===== src/rtl/cp0_pkg.sv =====
// Shared CP0 definitions: cause codes, Enable register bit positions and the
// trap sequencer state encoding.
package cp0_pkg;

  localparam logic [4:0] CAUSE_ILL      = 5'd10;
  localparam logic [4:0] CAUSE_SYS      = 5'd8;
  localparam logic [4:0] CAUSE_IRQ_BASE = 5'd16;

  localparam int unsigned INT_GIE      = 0;
  localparam int unsigned INT_MASK_LSB = 8;

  typedef enum logic [1:0] {
    StIdle,
    StSave,
    StVector,
    StEret
  } seq_state_e;

endpackage


===== src/rtl/irq_sync_edge.sv =====
// Two-flop synchronizer for one asynchronous interrupt line, followed by a
// single-cycle rising-edge pulse.
module irq_sync_edge (
  input  logic clk,
  input  logic rst,
  input  logic irq_i,
  output logic edge_o
);

  logic sync1_q, sync2_q, prev_q;

  always_ff @(posedge clk or posedge rst) begin
    if (rst) begin
      sync1_q <= 1'b0;
      sync2_q <= 1'b0;
      prev_q  <= 1'b0;
    end else begin
      sync1_q <= irq_i;
      sync2_q <= sync1_q;
      prev_q  <= sync2_q;
    end
  end

  assign edge_o = sync2_q & ~prev_q;

endmodule


===== src/rtl/interrupt_sequencer.sv =====
// Exception/interrupt entry and eret sequencer driving the CP0 write strobes
// and the fetch redirect.
module interrupt_sequencer
  import cp0_pkg::*;
#(
  parameter int unsigned NIRQ = 8
) (
  input  logic            clk,
  input  logic            rst,
  input  logic [NIRQ-1:0] irq_i,
  input  logic            pc_valid_i,
  input  logic [31:0]     pc_i,
  input  logic            ill_exc_i,
  input  logic            sys_exc_i,
  input  logic            eret_i,
  input  logic [31:0]     int_en_i,
  input  logic [31:0]     base_i,
  input  logic [31:0]     epc_i,
  output logic            write_epc_o,
  output logic            write_cause_o,
  output logic            write_int_o,
  output logic [31:0]     epc_pc_o,
  output logic [4:0]      cause_o,
  output logic [31:0]     int_en_o,
  output logic            stall_o,
  output logic            redirect_o,
  output logic [31:0]     redirect_pc_o,
  output logic            busy_o
);

  localparam int unsigned IdxW = $clog2(NIRQ);

  seq_state_e state_q, state_d;

  logic [NIRQ-1:0] irq_edge;
  logic [NIRQ-1:0] pending_q, pending_d;
  logic [NIRQ-1:0] eligible;
  logic [NIRQ-1:0] clr_mask;
  logic [IdxW-1:0] irq_idx;
  logic            exc;
  logic            irq_any;
  logic [4:0]      sel_cause;
  logic            capture;

  logic [31:0] epc_q;
  logic [4:0]  cause_q;
  logic [31:0] int_en_q;

  for (genvar n = 0; n < NIRQ; n++) begin : g_sync
    irq_sync_edge u_sync (
      .clk    (clk),
      .rst    (rst),
      .irq_i  (irq_i[n]),
      .edge_o (irq_edge[n])
    );
  end

  assign exc      = ill_exc_i | sys_exc_i;
  assign eligible = pending_q & {NIRQ{int_en_i[INT_GIE]}} & int_en_i[INT_MASK_LSB +: NIRQ];
  assign irq_any  = |eligible;

  always_comb begin
    irq_idx = '0;
    for (int i = NIRQ - 1; i >= 0; i--) begin
      if (eligible[i]) irq_idx = IdxW'(i);
    end
  end

  always_comb begin
    if (ill_exc_i)      sel_cause = CAUSE_ILL;
    else if (sys_exc_i) sel_cause = CAUSE_SYS;
    else                sel_cause = CAUSE_IRQ_BASE + 5'(irq_idx);
  end

  // A serviced line is cleared in SAVE; a new edge in the same cycle re-sets it.
  always_comb begin
    clr_mask = '0;
    if (state_q == StSave && cause_q >= CAUSE_IRQ_BASE) clr_mask[cause_q[IdxW-1:0]] = 1'b1;
    pending_d = (pending_q & ~clr_mask) | irq_edge;
  end

  always_comb begin
    state_d       = state_q;
    capture       = 1'b0;
    write_epc_o   = 1'b0;
    write_cause_o = 1'b0;
    write_int_o   = 1'b0;
    redirect_o    = 1'b0;
    redirect_pc_o = '0;
    int_en_o      = int_en_q;
    stall_o       = 1'b1;
    unique case (state_q)
      StIdle: begin
        stall_o = pc_valid_i & (exc | irq_any | eret_i);
        // eret outranks interrupts, so an irq is taken only without eret.
        if (pc_valid_i) begin
          if (exc || (!eret_i && irq_any)) begin
            capture = 1'b1;
            state_d = StSave;
          end else if (eret_i) begin
            state_d = StEret;
          end
        end
      end
      StSave: begin
        write_epc_o   = 1'b1;
        write_cause_o = 1'b1;
        write_int_o   = 1'b1;
        state_d       = StVector;
      end
      StVector: begin
        redirect_o    = 1'b1;
        redirect_pc_o = base_i + {24'b0, cause_q, 3'b000};
        state_d       = StIdle;
      end
      StEret: begin
        write_int_o   = 1'b1;
        int_en_o      = int_en_i | 32'h1;
        redirect_o    = 1'b1;
        redirect_pc_o = epc_i;
        state_d       = StIdle;
      end
      default: state_d = StIdle;
    endcase
  end

  always_ff @(posedge clk or posedge rst) begin
    if (rst) begin
      state_q   <= StIdle;
      pending_q <= '0;
      epc_q     <= '0;
      cause_q   <= '0;
      int_en_q  <= '0;
    end else begin
      state_q   <= state_d;
      pending_q <= pending_d;
      if (capture) begin
        epc_q    <= pc_i;
        cause_q  <= sel_cause;
        int_en_q <= int_en_i & ~32'h1;
      end
    end
  end

  assign epc_pc_o = epc_q;
  assign cause_o  = cause_q;
  assign busy_o   = (state_q != StIdle);

endmodule


===== config.mk =====
export PLATFORM = ihp-sg13g2
export DESIGN_NAME = interrupt_sequencer
export DESIGN_NICKNAME = d
export VERILOG_FILES = /design/src/rtl/cp0_pkg.sv /design/src/rtl/irq_sync_edge.sv /design/src/rtl/interrupt_sequencer.sv
export SDC_FILE = /design/constraint.sdc
export NUM_CORES = 1
export LEC_CHECK = 0
export BUFFER_PORTS_ARGS = -buffer_cell sg13g2_buf_2
export CAP_MARGIN = 0
export CORE_ASPECT_RATIO = 1.2
export CORE_MARGIN = 20
export CORE_UTILIZATION = 54
export CTS_CLUSTER_DIAMETER = 80
export DETAILED_ROUTE_END_ITERATION = 16
export PLACE_DENSITY = 0.84
export SLEW_MARGIN = 40
export SYNTH_ARGS = -nofsm -noshare
export SYNTH_HDL_FRONTEND = slang
export SYNTH_SLANG_ARGS = --single-unit

===== constraint.sdc =====
create_clock -name clk -period 4.9 [get_ports clk]
set_input_delay 1.225 -clock clk [delete_from_list [all_inputs] [get_ports clk]]
set_output_delay 1.225 -clock clk [all_outputs]
set_load 0.05 [all_outputs]

Word-level counts from Yosys, hierarchy flattened --
Cells that the tools add are included.
Word-level totals: output and inout bits 107, register bits 102, input port bits 142
Operators by class: bitwise logic cells 25, reductions and logical operators 11, mux-type cells 26, $lt $le $gt $ge 3, eq/ne operators 5, add/sub/neg operators 2
Operators with widths (count):
- 32-bit case mux with 2 select lines | 1
- 32-bit by 8-bit adder with 32-bit output | 1
- 32-bit 2-to-1 mux | 1
- 8-bit bitwise AND | 3
- 3-bit 2-to-1 mux | 8
- 5-bit 2-to-1 mux | 2
- 1-bit bitwise AND | 9
- 1-bit 2-to-1 mux | 8
- 8-bit 2-to-1 mux | 1
- 1-bit NOT | 8
- 8-bit NOT | 1
- 8-bit OR | 1
- 8-bit OR reduction | 1
- 2-bit 2-to-1 mux | 3
- 2-bit case mux with 3 select lines | 1
- 5-bit by 3-bit adder with 5-bit output (first input constant) | 1
- 5-bit greater-or-equal comparator (second input constant) | 1
- 2-bit == test (second input constant) | 2
- 3-bit by 4-bit < comparator with 1-bit output (second input constant) | 1
- 2-bit OR reduction | 2
- 1-bit demux with 3-bit select | 1
- 3-bit by 1-bit greater-or-equal comparator with 1-bit output (second input constant) | 1
- 1-bit logical AND | 3
- 3-bit inequality test (second input constant) | 1
- other kinds (8) | 10

Logic depth before layout (Yosys ltp) --
Gate-level depths: netlist of run 1.
word-level depth 13, gate-level depth with buffers 10, gate-level depth less buffers 6

Modules after synthesis --
A second synthesis of run 1 with hierarchy kept.
Second synthesis, totals: cells, all modules 486, area, all modules 9467.2 µm²
Modules (own cells, without submodules):
- interrupt_sequencer | cells each 446, instances 1, area each 8146.3 µm², sequential area each 3821.1 µm²
- irq_sync_edge | cells each 5, instances 8, area each 165.1 µm², sequential area each 147.0 µm²

Least setup slack after synthesis of run 1 --
OpenSTA, ideal clock, no wires.
path type in2out, start point in base_i[10], end point out redirect_pc_o[19], setup slack 1068 ps, data required time 3675 ps, arrival 2607 ps, cell stages on the path 9, buffers on the path 3, cells stage by stage buf_8 > and4_2 > and4_2 > nand4_1 > and2_1 > buf_8 > buf_16 > xnor2_1 > o21ai_1
On the way: word-level cells in the longest chain between the ends 2
RTL lines:
- start, declared | line interrupt_sequencer.sv:17 | input logic [31:0] base_i,
- 32-bit by 8-bit adder with 32-bit output | line interrupt_sequencer.sv:113 | redirect_pc_o = base_i + {24'b0, cause_q, 3'b000};
- 32-bit case mux with 2 select lines | line interrupt_sequencer.sv:92 | unique case (state_q)
- end, declared | line interrupt_sequencer.sv:27 | output logic [31:0] redirect_pc_o,
No other way between the ends.

Final worst setup path of run 1 --
start point in base_i[4], end point out redirect_pc_o[22]
The elaborated chain is that of the path after synthesis.

==> metrics.md, run 1 <==
| Metric | Value |
|---|---|
| Placed cell area | 12000 sq um |
| Sw power | 0.933 mW |
| CTS max path bufs | 2 |
| Mapped Cells | 516 |
| Worst-case register-to-register setup slack | 2.93 ns |
| Class of the worst hold path | register to register |
| Max stage delay on crit path | 0.30 ns |
| Area contributors post-synth | sg13g2_dfrbpq_1, sg13g2_mux2_1, sg13g2_o21ai_1 |
| Total power density per cell area | 245 nW/um^2 |
| Port bufs | 248 |
| Sequential fraction of the synthesis area | 51.1% |
| Total vias in the final route | 4839 |
| Post-synthesis sequential element count | 102 |
| Portion of synthesized cell area occupied by the leading cell type | 51.1% |
| Final sum of negative setup slack | 0 ns |
| Number of nets still failing antenna checks after routing | 0 |
| Chain of cells forming the critical path | buf_2 -> a22oi_1 -> o21ai_1 -> nand4_1 -> and2_1 -> buf_1 -> or4_1 -> nand3_1 -> buf_2 |
| Clock latency on the worst-skew pair | 0.29 ns |
| Cell total after placement | 777 |
| Number of instances resized during post-cts repair | 0 |
| Sort of element at the start of the critical path | input pin |
| Peak supply drop | 3.50 mV |
| Count of pins on the block boundary | 249 |
| Highest-delay cell along the critical path | sg13g2_o21ai_1 |
| Number of pins exceeding their max-slew limit in the final report | 0 |
| Aggregate global routing overflow | 0 |
| Final period util | 81.4% |
| Fraction of layout instances using a drive strength above 1 | 33.5% |
| Internal power contribution | 2.20 mW |
| Post-DP HPWL | 19800 um |
| P&R area growth vs syn | 30.9% |
| Critical register-to-register path endpoint | epc_pc_o[26] |
| Number of rows created at floorplan | 38 |
| Maximum net fanout on the critical path | 8 |
| Net count of the finished layout | 938 |
| DR DRC count | 0 |
| Violations in the final reports | fanout limit |
| Final Hold Fails | 0 |
| Die width | 163 um |
| Crit path buf inv count | 3 |
| Most frequent cells after synthesis | sg13g2_dfrbpq_1, sg13g2_mux2_1, sg13g2_o21ai_1, sg13g2_nand2_1, sg13g2_inv_1 |
| Reg2Reg Depth | 9 |
| Maximum clock rate | 0.251 GHz |
| Post-route worst hold slack | 0.193 ns |
| DR pass1 iterations | 4 |
| Yosys warning total | 1 |
| Mean Syn Cell Area | 18.9 sq um |
| Design Area, Final | 12800 sq um |
| Worst R2R Start | state_q[0] |
| Number of tapcells | 0 |
| All-Layer GR Usage | 10.3% |
| Slew HR | 86.8% |
| Kind of capture point of the worst setup path | output port |
| Critical path launch point | base_i[4] |
| Post-synth top area cell | sg13g2_dfrbpq_1 |
| Vias in the first global route | 4939 |
| Kind of cell adding the most delay to the critical path | simple AND/OR/NAND/NOR gates |
| Count of distinct cell types in the synthesized netlist | 32 |
| Diode insertion count for antenna repair | 0 |
| Arr. time, crit path | 2.77 ns |
| Clock tree from TritonCTS | built |
| Post-CTS Setup Repair Bufs | 0 |
| Vias per cell | 6.02 |
| Clock power share | 23.3% |
| Routed length on Metal3 | 11200 um |
| Syn Std Cell Area | 9780 sq um |
| Stages on the worst setup path | 9 |
| Number of CTS-inserted buffers | 17 |
| Result of the run | complete, but fails checks |
| Final core utilization | 72.8% |
| Flip-flop cell with the highest count after synthesis | sg13g2_dfrbpq_1 |
| Detailed router's first-iteration violation count | 264 |
| Synthesized netlist net count | 658 |
| Metal2 wire length | 12100 um |
| Sequential power share | 45.7% |
| Starting Density | 55.6% |
| Pin count of the biggest net entering global routing | 17 |
| Data required time of the critical path | 3.67 ns |
| Area of the core region | 17600 sq um |
| TritonCTS sink count | 102 |
| Worst slew pin tran | 0.331 ns |
| CTS Hold Buffers Added | 0 |
| Chip height | 187 um |
| Final Routed Wirelength | 23800 um |
| Sw Share | 29.8% |
| Post-route worst setup slack | 0.910 ns |
| Last element of the critical path | redirect_pc_o[22] |
| Max Cap Violations | 0 |
| First-pass GRT wire length | 35500 um |
| Top-count cell post-synth | sg13g2_dfrbpq_1 |
| Design Power | 3.13 mW |
| Leakage power | 403 nW |
| Weighted congestion at the end of routability-driven global placement | 0.612 |
| Number of setup violations in the final report | 0 |
| Root buffer cell | sg13g2_buf_8 |
| Clock period minus worst slack | 3.99 ns |
| Unrepaired setup endpoints after global routing | false |
| Antenna violations before repair | 0 |
| Average wire length per cell after detail routing | 29.6 um |
| Worst clock skew on the final layout | 0.00814 ns |
| Metal4 layer wire length in the routed design | 482 um |
| Type of the worst setup path | input pin to output port |
| Logic gate share of total power | 31.0% |
| Floorplan die area | 30500 sq um |
| Clk slew on worst S/H paths | 0.03 ns |
| Final std cells w/o fill | 804 |
| H-tree depth | 4 |
| Setup slack after placement | 0.948 ns |
| Critical Path Most Common Cell | sg13g2_buf_2 |
| Number of max-fanout violations in the final report | 1 |
## registers in the layout, indices dropped and copies added (netlist names)
name and count:
epc_pc_o 32, int_en_q 31, g_sync.u_sync.prev_q 8, g_sync.u_sync.sync1_q 8, g_sync.u_sync.sync2_q 8, pending_q 8
cause_o 5, state_q 2
## layout by cell type (no fill, tap or decap), drive strengths merged, types with 4 or more instances in the layout
cell | netlist | routed
a21oi | 18 | 18
a22oi | 8 | 8
and2 | 20 | 20
and3 | 4 | 4
and4 | 5 | 5
buf | 38 | 316
dfrbpq | 102 | 102
inv | 22 | 32
mux2 | 99 | 99
nand2 | 45 | 45
nand2b | 5 | 5
nand3 | 19 | 19
nand4 | 6 | 6
nor2 | 17 | 17
nor3 | 7 | 7
nor4 | 12 | 12
o21ai | 53 | 53
or4 | 6 | 6
xnor2 | 18 | 18
## cells by family after synthesis
logic type | after synthesis | synth area share [%]
compound gates | 81 | 7.76
simple gates | 154 | 14.5
xor+xnor | 20 | 2.97
buf+inv | 60 | 5.33
flops | 102 | 51.1
mux | 99 | 18.4
## routing by layer
| layer | GRT usage, % | vias up | part of all wire (%) |
|---|---|---|---|
| Metal2 | 25.4 | 2257 | 51 |
| Metal5 | 0 | - | 0.11 |
| Metal4 | 0 | 3 | 2.0 |
| Metal1 | - | 2462 | - |
| Metal3 | 16.5 | 117 | 47 |
## layout make-up
| class | instances | area, sq um |
|---|---|---|
| Clock buffer | 17 | 749 |
| Clock inverter | 10 | 54.4 |
| Fill cell | 755 | 4780 |
| Inverter | 22 | 120 |
| Multi-Input combinational cell | 354 | 4260 |
| Sequential cell | 102 | 5000 |
| Timing Repair Buffer | 299 | 2620 |
## how the worst min path moves through the flow
stage | endpoint | slack [ns] | start | cells after the start
2_1_floorplan | g_sync[0].u_sync.sync2_q | 0.18 | g_sync[0].u_sync.sync1_q | 0
3_3_place_gp | g_sync[0].u_sync.sync2_q | 0.18 | g_sync[0].u_sync.sync1_q | 0
3_5_place_dp | g_sync[5].u_sync.sync2_q | 0.19 | g_sync[5].u_sync.sync1_q | 0
4_1_cts | g_sync[7].u_sync.sync2_q | 0.20 | g_sync[7].u_sync.sync1_q | 0
5_1_grt | g_sync[1].u_sync.sync2_q | 0.20 | g_sync[1].u_sync.sync1_q | 0
6_report | g_sync[7].u_sync.sync2_q | 0.19 | g_sync[7].u_sync.sync1_q | 0
## power groups by stage
stage | registers (mW) | clock network (mW) | logic (mW)
4_1_cts | 1.43 | 0.741 | 0.975
5_1_grt | 1.44 | 0.770 | 1.02
2_1_floorplan | 1.58 | 0 | 0.533
3_3_place_gp | 1.43 | 0 | 0.953
3_5_place_dp | 1.44 | 0 | 0.969
6_report | 1.43 | 0.730 | 0.971
Note: power is estimated with default switching activity, not from simulation.
==> run 2, diff against run 1 <==
--- a/config.mk
+++ b/config.mk
@@ -9,10 +9,10 @@
 export CAP_MARGIN = 0
 export CORE_ASPECT_RATIO = 1.2
 export CORE_MARGIN = 20
-export CORE_UTILIZATION = 54
+export CORE_UTILIZATION = 45
 export CTS_CLUSTER_DIAMETER = 80
 export DETAILED_ROUTE_END_ITERATION = 16
-export PLACE_DENSITY = 0.84
+export PLACE_DENSITY = 0.74
 export SLEW_MARGIN = 40
 export SYNTH_ARGS = -nofsm -noshare
 export SYNTH_HDL_FRONTEND = slang
==> constraint.sdc (replaced) <==
create_clock -name clk -period 3.5 [get_ports clk]
set_input_delay 0.875 -clock clk [delete_from_list [all_inputs] [get_ports clk]]
set_output_delay 0.875 -clock clk [all_outputs]
set_load 0.05 [all_outputs]
==> run 2 against run 1 <==
  * The run still ends with fanout limit unresolved
  * Non-clock buffer count up 3
  * Wire length up 0.34%
  * Global-route usage decreased by 1.4 points
  * Critical endpoint is now redirect_pc_o[23]
  * Largest power group unchanged
  * Highest routed layer is now Metal4
==> metrics.md, run 2 (synthesis results as in run 1) <==
| Metric | Value |
|---|---|
| Number of setup violations in the final report | 0 (unchanged) |
| Max Cap Violations | 0 (unchanged) |
| Number of tapcells | 0 (unchanged) |
| TritonCTS sink count | 102 (unchanged) |
| Crit path buf inv count | 3 (unchanged) |
| Count of pins on the block boundary | 249 (unchanged) |
| Total power density per cell area | 342 nW/um^2 (was 245 nW/um^2) |
| Net count of the finished layout | 941 (was 938) |
| Final sum of negative setup slack | 0 ns (unchanged) |
| Detailed router's first-iteration violation count | 305 (was 264) |
| Die width | 175 um (was 163 um) |
| Filler instances | 1080 (was 755) |
| Floorplan die area | 35200 sq um (was 30500 sq um) |
| Worst-case register-to-register setup slack | 1.57 ns (was 2.93 ns) |
| Chip height | 201 um (was 187 um) |
| Clock latency on the worst-skew pair | 0.29 ns (about the same) |
| Worst clock skew on the final layout | 0.00497 ns (was 0.00814 ns) |
| Max stage delay on crit path | 0.23 ns (was 0.30 ns) |
| Reg2Reg Depth | 8 (was 9) |
| Peak supply drop | 3.41 mV (was 3.50 mV) |
| CTS max path bufs | 2 (unchanged) |
| Type of the worst setup path | input pin to output port (unchanged) |
| Final std cells w/o fill | 807 (was 804) |
| Root buffer cell | sg13g2_buf_8 (unchanged) |
| Arr. time, crit path | 2.38 ns (was 2.77 ns) |
| Port bufs | 248 (unchanged) |
| Kind of cell adding the most delay to the critical path | simple AND/OR/NAND/NOR gates (unchanged) |
| Area of the core region | 21300 sq um (was 17600 sq um) |
| CTS Hold Buffers Added | 0 (unchanged) |
| First-pass GRT wire length | 35000 um (was 35500 um) |
| Number of CTS-inserted buffers | 17 (unchanged) |
| Sort of element at the start of the critical path | input pin (unchanged) |
| H-tree depth | 4 (unchanged) |
| Class of the worst hold path | register to register (unchanged) |
| Number of rows created at floorplan | 42 (was 38) |
| P&R area growth vs syn | 31.2% (was 30.9%) |
| Unrepaired setup endpoints after global routing | false (unchanged) |
| Final Routed Wirelength | 23900 um (was 23800 um) |
| Number of instances resized during post-cts repair | 0 (unchanged) |
| Chain of cells forming the critical path | buf_2 -> and4_2 -> and4_2 -> nand4_1 -> and2_1 -> buf_1 -> or4_1 -> nand3_1 -> buf_2 (was buf_2 -> a22oi_1 -> o21ai_1 -> nand4_1 -> and2_1 -> buf_1 -> or4_1 -> nand3_1 -> buf_2) |
| Maximum clock rate | 0.307 GHz |
| Design Power | 4.38 mW (was 3.13 mW) |
| Sink of the worst hold path | g_sync[4].u_sync.sync2_q (was g_sync[7].u_sync.sync2_q) |
| Leakage power | 625 nW (was 403 nW) |
| Worst R2R Start | state_q[0] (unchanged) |
| DR DRC count | 0 (unchanged) |
| Result of the run | complete, but fails checks (unchanged) |
| Starting Density | 46.0% (was 55.6%) |
| Weighted congestion at the end of routability-driven global placement | 0.621 (was 0.612) |
| Number of max-fanout violations in the final report | 1 (unchanged) |
| Slew HR | 88.1% (was 86.8%) |
| Data required time of the critical path | 2.62 ns (was 3.67 ns) |
| Worst slew pin tran | 0.298 ns (was 0.331 ns) |
| Maximum net fanout on the critical path | 8 (unchanged) |
| Total vias in the final route | 4702 (was 4839) |
| Pin count of the biggest net entering global routing | 17 (unchanged) |
| Leading cell type in the layout, fill and taps excluded | sg13g2_buf_2 (unchanged) |
| Antenna violations before repair | 0 (unchanged) |
| Vias per cell | 5.83 (was 6.02) |
| Post-CTS Setup Repair Bufs | 0 (unchanged) |
| Kind of capture point of the worst setup path | output port (unchanged) |
| Fraction of layout instances using a drive strength above 1 | 33.5% (about the same) |
| Number of nets still failing antenna checks after routing | 0 (unchanged) |
| Critical register-to-register path endpoint | int_en_q[18] (was epc_pc_o[26]) |
| All-Layer GR Usage | 8.90% (was 10.3%) |
| Post-DP HPWL | 20300 um (was 19800 um) |
| Diode insertion count for antenna repair | 0 (unchanged) |
| Aggregate global routing overflow | 0 (unchanged) |
| DR pass1 iterations | 4 (unchanged) |
| Most frequent cells in the layout | sg13g2_buf_2, sg13g2_dfrbpq_1, sg13g2_mux2_1, sg13g2_o21ai_1, sg13g2_buf_1 (unchanged) |
| Clock tree from TritonCTS | built (unchanged) |
| Violations in the final reports | fanout limit (unchanged) |
| Clk slew on worst S/H paths | 0.03 ns (about the same) |
| Number of pins exceeding their max-slew limit in the final report | 0 (unchanged) |
| Critical path launch point | base_i[11] (was base_i[4]) |
| Final Hold Fails | 0 (unchanged) |
| Vias in the first global route | 4945 (was 4939) |
| Hold Crit Start | g_sync[4].u_sync.sync1_q (was g_sync[7].u_sync.sync1_q) |
| Clock period minus worst slack | 3.26 ns |
| Final period util | 93.1% |
| Hold path depth | 0 (unchanged) |
| Average wire length per cell after detail routing | 29.6 um (about the same) |
| Flip-flop count of the largest register after layout | 32 (unchanged) |
| Highest-delay cell along the critical path | sg13g2_and4_2 (was sg13g2_o21ai_1) |
| Final core utilization | 60.3% (was 72.8%) |
| Post-route worst hold slack | 0.191 ns (was 0.193 ns) |
| Cell total after placement | 780 (was 777) |
## run 2: changes by cell type in the layout (fill, tap and decap cells not counted), sizes merged
cell  change
buf       +3
## run 2: metrics by stage
| step | worst slack, ns | cell area, sq um |
|---|---|---|
| 2_1_floorplan | 0.368 | 9780 |
| 3_3_place_gp | 0.317 | 12000 |
| 3_5_place_dp | 0.271 | 12000 |
| 4_1_cts | 0.268 | 12800 |
| 5_1_grt | 0.155 | 12800 |
| 6_report | 0.240 | 12800 |
## run 2: layout make-up
| class | instances | area [sq um] | share of cell area, % |
|---|---|---|---|
| Timing Repair Buffer | 302 | 2640 | 20.6 |
| Multi-Input combinational cell | 354 | 4260 | 33.2 |
| Sequential cell | 102 | 5000 | 39.0 |
| Clock inverter | 10 | 54.4 | 0.425 |
| Inverter | 22 | 120 | 0.934 |
| Clock buffer | 17 | 749 | 5.84 |
## run 2: worst max-delay path by stage
stage | endpoint | slack, ns | cells past startpoint
2_1_floorplan | redirect_pc_o[19] | 0.37 | 9
3_3_place_gp | redirect_pc_o[22] | 0.32 | 9
3_5_place_dp | redirect_pc_o[21] | 0.27 | 9
4_1_cts | redirect_pc_o[21] | 0.27 | 9
5_1_grt | redirect_pc_o[21] | 0.15 | 9
6_report | redirect_pc_o[23] | 0.24 | 9
## run 2: power by group
group	switching [mW]	internal [mW]	total, mW
logic	0.870	0.487	1.36
registers	0.100	1.90	2.00
clock network	0.331	0.692	1.02
total	1.30	3.08	4.38
## run 2: routing by layer
layer	GRT usage, %	up-vias	wire, um	part of all wire (%)
Metal1	-	2464	-	-
Metal2	21.2	2148	11800	49
Metal3	15.1	90	11600	49
Metal4	0.0925	0	473	2.0
Metal5	0	-	0	0
==> run 3, diff against run 2 <==
--- a/config.mk
+++ b/config.mk
@@ -12,6 +12,7 @@
 export CORE_UTILIZATION = 45
 export CTS_CLUSTER_DIAMETER = 80
 export DETAILED_ROUTE_END_ITERATION = 16
+export MAX_ROUTING_LAYER = Metal4
 export PLACE_DENSITY = 0.74
 export SLEW_MARGIN = 40
 export SYNTH_ARGS = -nofsm -noshare
==> run 3 against run 2 <==
  * The flow still finishes with violations (fanout limit)
  * Clock skew about the same
  * Critical path depth did not move
  * Largest cell class unchanged
  * Hold slack about the same
  * Fmax about the same
  * Design area is the same
==> metrics.md, run 3 (synthesis results as in run 1) <==
| Metric | Value |
|---|---|
| Result of the run | complete, but fails checks (unchanged) |
| Violations in the final reports | fanout limit (unchanged) |
| Leakage power | 625 nW (unchanged) |
| Number of instances resized during post-cts repair | 0 (unchanged) |
| Final Routed Wirelength | 23900 um (about the same) |
| Pin count of the biggest net entering global routing | 17 (unchanged) |
| Clock tree from TritonCTS | built (unchanged) |
| Port bufs | 248 (unchanged) |
| Fraction of layout instances using a drive strength above 1 | 33.5% (unchanged) |
| Most frequent cells in the layout | sg13g2_buf_2, sg13g2_dfrbpq_1, sg13g2_mux2_1, sg13g2_o21ai_1, sg13g2_buf_1 (unchanged) |
| Kind of capture point of the worst setup path | output port (unchanged) |
| Vias in the first global route | 4969 (was 4945) |
| Post-CTS Setup Repair Bufs | 0 (unchanged) |
| TritonCTS sink count | 102 (unchanged) |
| Total power density per cell area | 342 nW/um^2 (about the same) |
| Final core utilization | 60.3% (unchanged) |
| Number of CTS-inserted buffers | 17 (unchanged) |
| Worst-case register-to-register setup slack | 1.57 ns (about the same) |
| Worst clock skew on the final layout | 0.00488 ns (was 0.00497 ns) |
| Sequential power share | 45.7% (about the same) |
| CTS max path bufs | 2 (unchanged) |
| Max Cap Violations | 0 (unchanged) |
| Sort of element at the start of the critical path | input pin (unchanged) |
| Number of max-fanout violations in the final report | 1 (unchanged) |
| Number of pins exceeding their max-slew limit in the final report | 0 (unchanged) |
| Top routing layer in use | Metal4 (unchanged) |
| Unrepaired setup endpoints after global routing | false (unchanged) |
| Detailed router's first-iteration violation count | 291 (was 305) |
| Root buffer cell | sg13g2_buf_8 (unchanged) |
| Clock power share | 23.4% (about the same) |
| All-Layer GR Usage | 12.4% (was 8.90%) |
| Total vias in the final route | 4702 (unchanged) |
| Slew HR | 87.2% (was 88.1%) |
| Post-DP HPWL | 20300 um (unchanged) |
| CTS Hold Buffers Added | 0 (unchanged) |
| Data required time of the critical path | 2.62 ns (about the same) |
| Sw Share | 29.7% (about the same) |
| Logic gate share of total power | 31.0% (about the same) |
| Floorplan die area | 35200 sq um (unchanged) |
| Aggregate global routing overflow | 0 (unchanged) |
| Number of rows created at floorplan | 42 (unchanged) |
| Number of tapcells | 0 (unchanged) |
| Clock period minus worst slack | 3.26 ns (about the same) |
| First-pass GRT wire length | 35100 um (was 35000 um) |
| Clk slew on worst S/H paths | 0.03 ns (about the same) |
| Net count of the finished layout | 941 (unchanged) |
| Number of setup violations in the final report | 0 (unchanged) |
| Starting Density | 46.0% (unchanged) |
| Die width | 175 um (unchanged) |
| Type of the worst setup path | input pin to output port (unchanged) |
| Metal2 wire length | 11700 um (was 11800 um) |
| P&R area growth vs syn | 31.2% (unchanged) |
| Peak supply drop | 3.40 mV (was 3.41 mV) |
| Leading cell type in the layout, fill and taps excluded | sg13g2_buf_2 (unchanged) |
| Class of the worst hold path | register to register (unchanged) |
| Antenna violations before repair | 0 (unchanged) |
| Final sum of negative setup slack | 0 ns (unchanged) |
| H-tree depth | 4 (unchanged) |
| Routed length on Metal3 | 11600 um (about the same) |
| Diode insertion count for antenna repair | 0 (unchanged) |
| DR DRC count | 0 (unchanged) |
| Chip height | 201 um (unchanged) |
| Maximum net fanout on the critical path | 8 (unchanged) |
| Weighted congestion at the end of routability-driven global placement | 0.783 (was 0.621) |
| Number of nets still failing antenna checks after routing | 0 (unchanged) |
| Maximum clock rate | 0.307 GHz (about the same) |
| Clock latency on the worst-skew pair | 0.29 ns (about the same) |
| Arr. time, crit path | 2.39 ns (was 2.38 ns) |
| Sw power | 1.30 mW (about the same) |
| Final period util | 93.2% (was 93.1%) |
| Metal4 layer wire length in the routed design | 532 um (was 473 um) |
| Average wire length per cell after detail routing | 29.6 um (about the same) |
| DR pass1 iterations | 4 (unchanged) |
| Internal power contribution | 3.08 mW (about the same) |
| Worst slew pin tran | 0.320 ns (was 0.298 ns) |
| Flip-flop count of the largest register after layout | 32 (unchanged) |
| Count of pins on the block boundary | 249 (unchanged) |
| Vias per cell | 5.83 (unchanged) |
| Area of the core region | 21300 sq um (unchanged) |
| Final Hold Fails | 0 (unchanged) |
## run 3: layout make-up
| cell class | instances | area, sq um |
|---|---|---|
| Clock buffer | 17 | 749 |
| Sequential cell | 102 | 5000 |
| Inverter | 22 | 120 |
| Multi-Input combinational cell | 354 | 4260 |
| Timing Repair Buffer | 302 | 2640 |
| Fill cell | 1080 | 8440 |
| Clock inverter | 10 | 54.4 |
## run 3: metrics by stage
step	cell area (sq um)	std cells	power (mW)	hold WS, ns	setup WS, ns
finish	12800	807	4.38	0.191	0.239
global placement	12000	780	3.34	0.184	0.317
CTS	12800	807	4.41	0.186	0.268
global route	12800	807	4.53	0.194	0.155
floorplan	9780	516	2.95	0.184	0.368
detailed placement	12000	780	3.37	0.184	0.271
## run 3: worst paths after layout
kind / endpoint / cells past startpoint / from
setup / recovery: redirect_pc_o[21] / 9 / base_i[11]
hold / removal: g_sync[4].u_sync.sync2_q / 0 / g_sync[4].u_sync.sync1_q
setup reg to reg: int_en_q[22] / 8 / state_q[0]
hold reg to reg: g_sync[4].u_sync.sync2_q / 0 / g_sync[4].u_sync.sync1_q
max in group asynchronous: cause_o[0] / 5 / rst
min in group asynchronous: epc_pc_o[14] / 2 / rst
## run 3: worst max-delay path, stage by stage
cell	delay [ns]
sg13g2_buf_2	0.09
sg13g2_and4_2	0.20
sg13g2_and4_2	0.23
sg13g2_nand4_1	0.21
sg13g2_and2_1	0.22
sg13g2_buf_1	0.16
sg13g2_or4_1	0.20
sg13g2_nand3_1	0.05
sg13g2_buf_2	0.15
## run 3: power groups by stage
stage | sequential, mW | combinational (mW) | clock [mW]
2_1_floorplan | 2.21 | 0.747 | 0
3_3_place_gp | 2.00 | 1.34 | 0
3_5_place_dp | 2.01 | 1.36 | 0
4_1_cts | 2.00 | 1.36 | 1.04
5_1_grt | 2.02 | 1.43 | 1.08
6_report | 2.00 | 1.36 | 1.02
## run 3: routing by layer
metal,track usage [%],up-vias
Metal5,-,-
Metal4,0.0925,0
Metal3,15.1,98
Metal2,21.2,2143
Metal1,-,2461
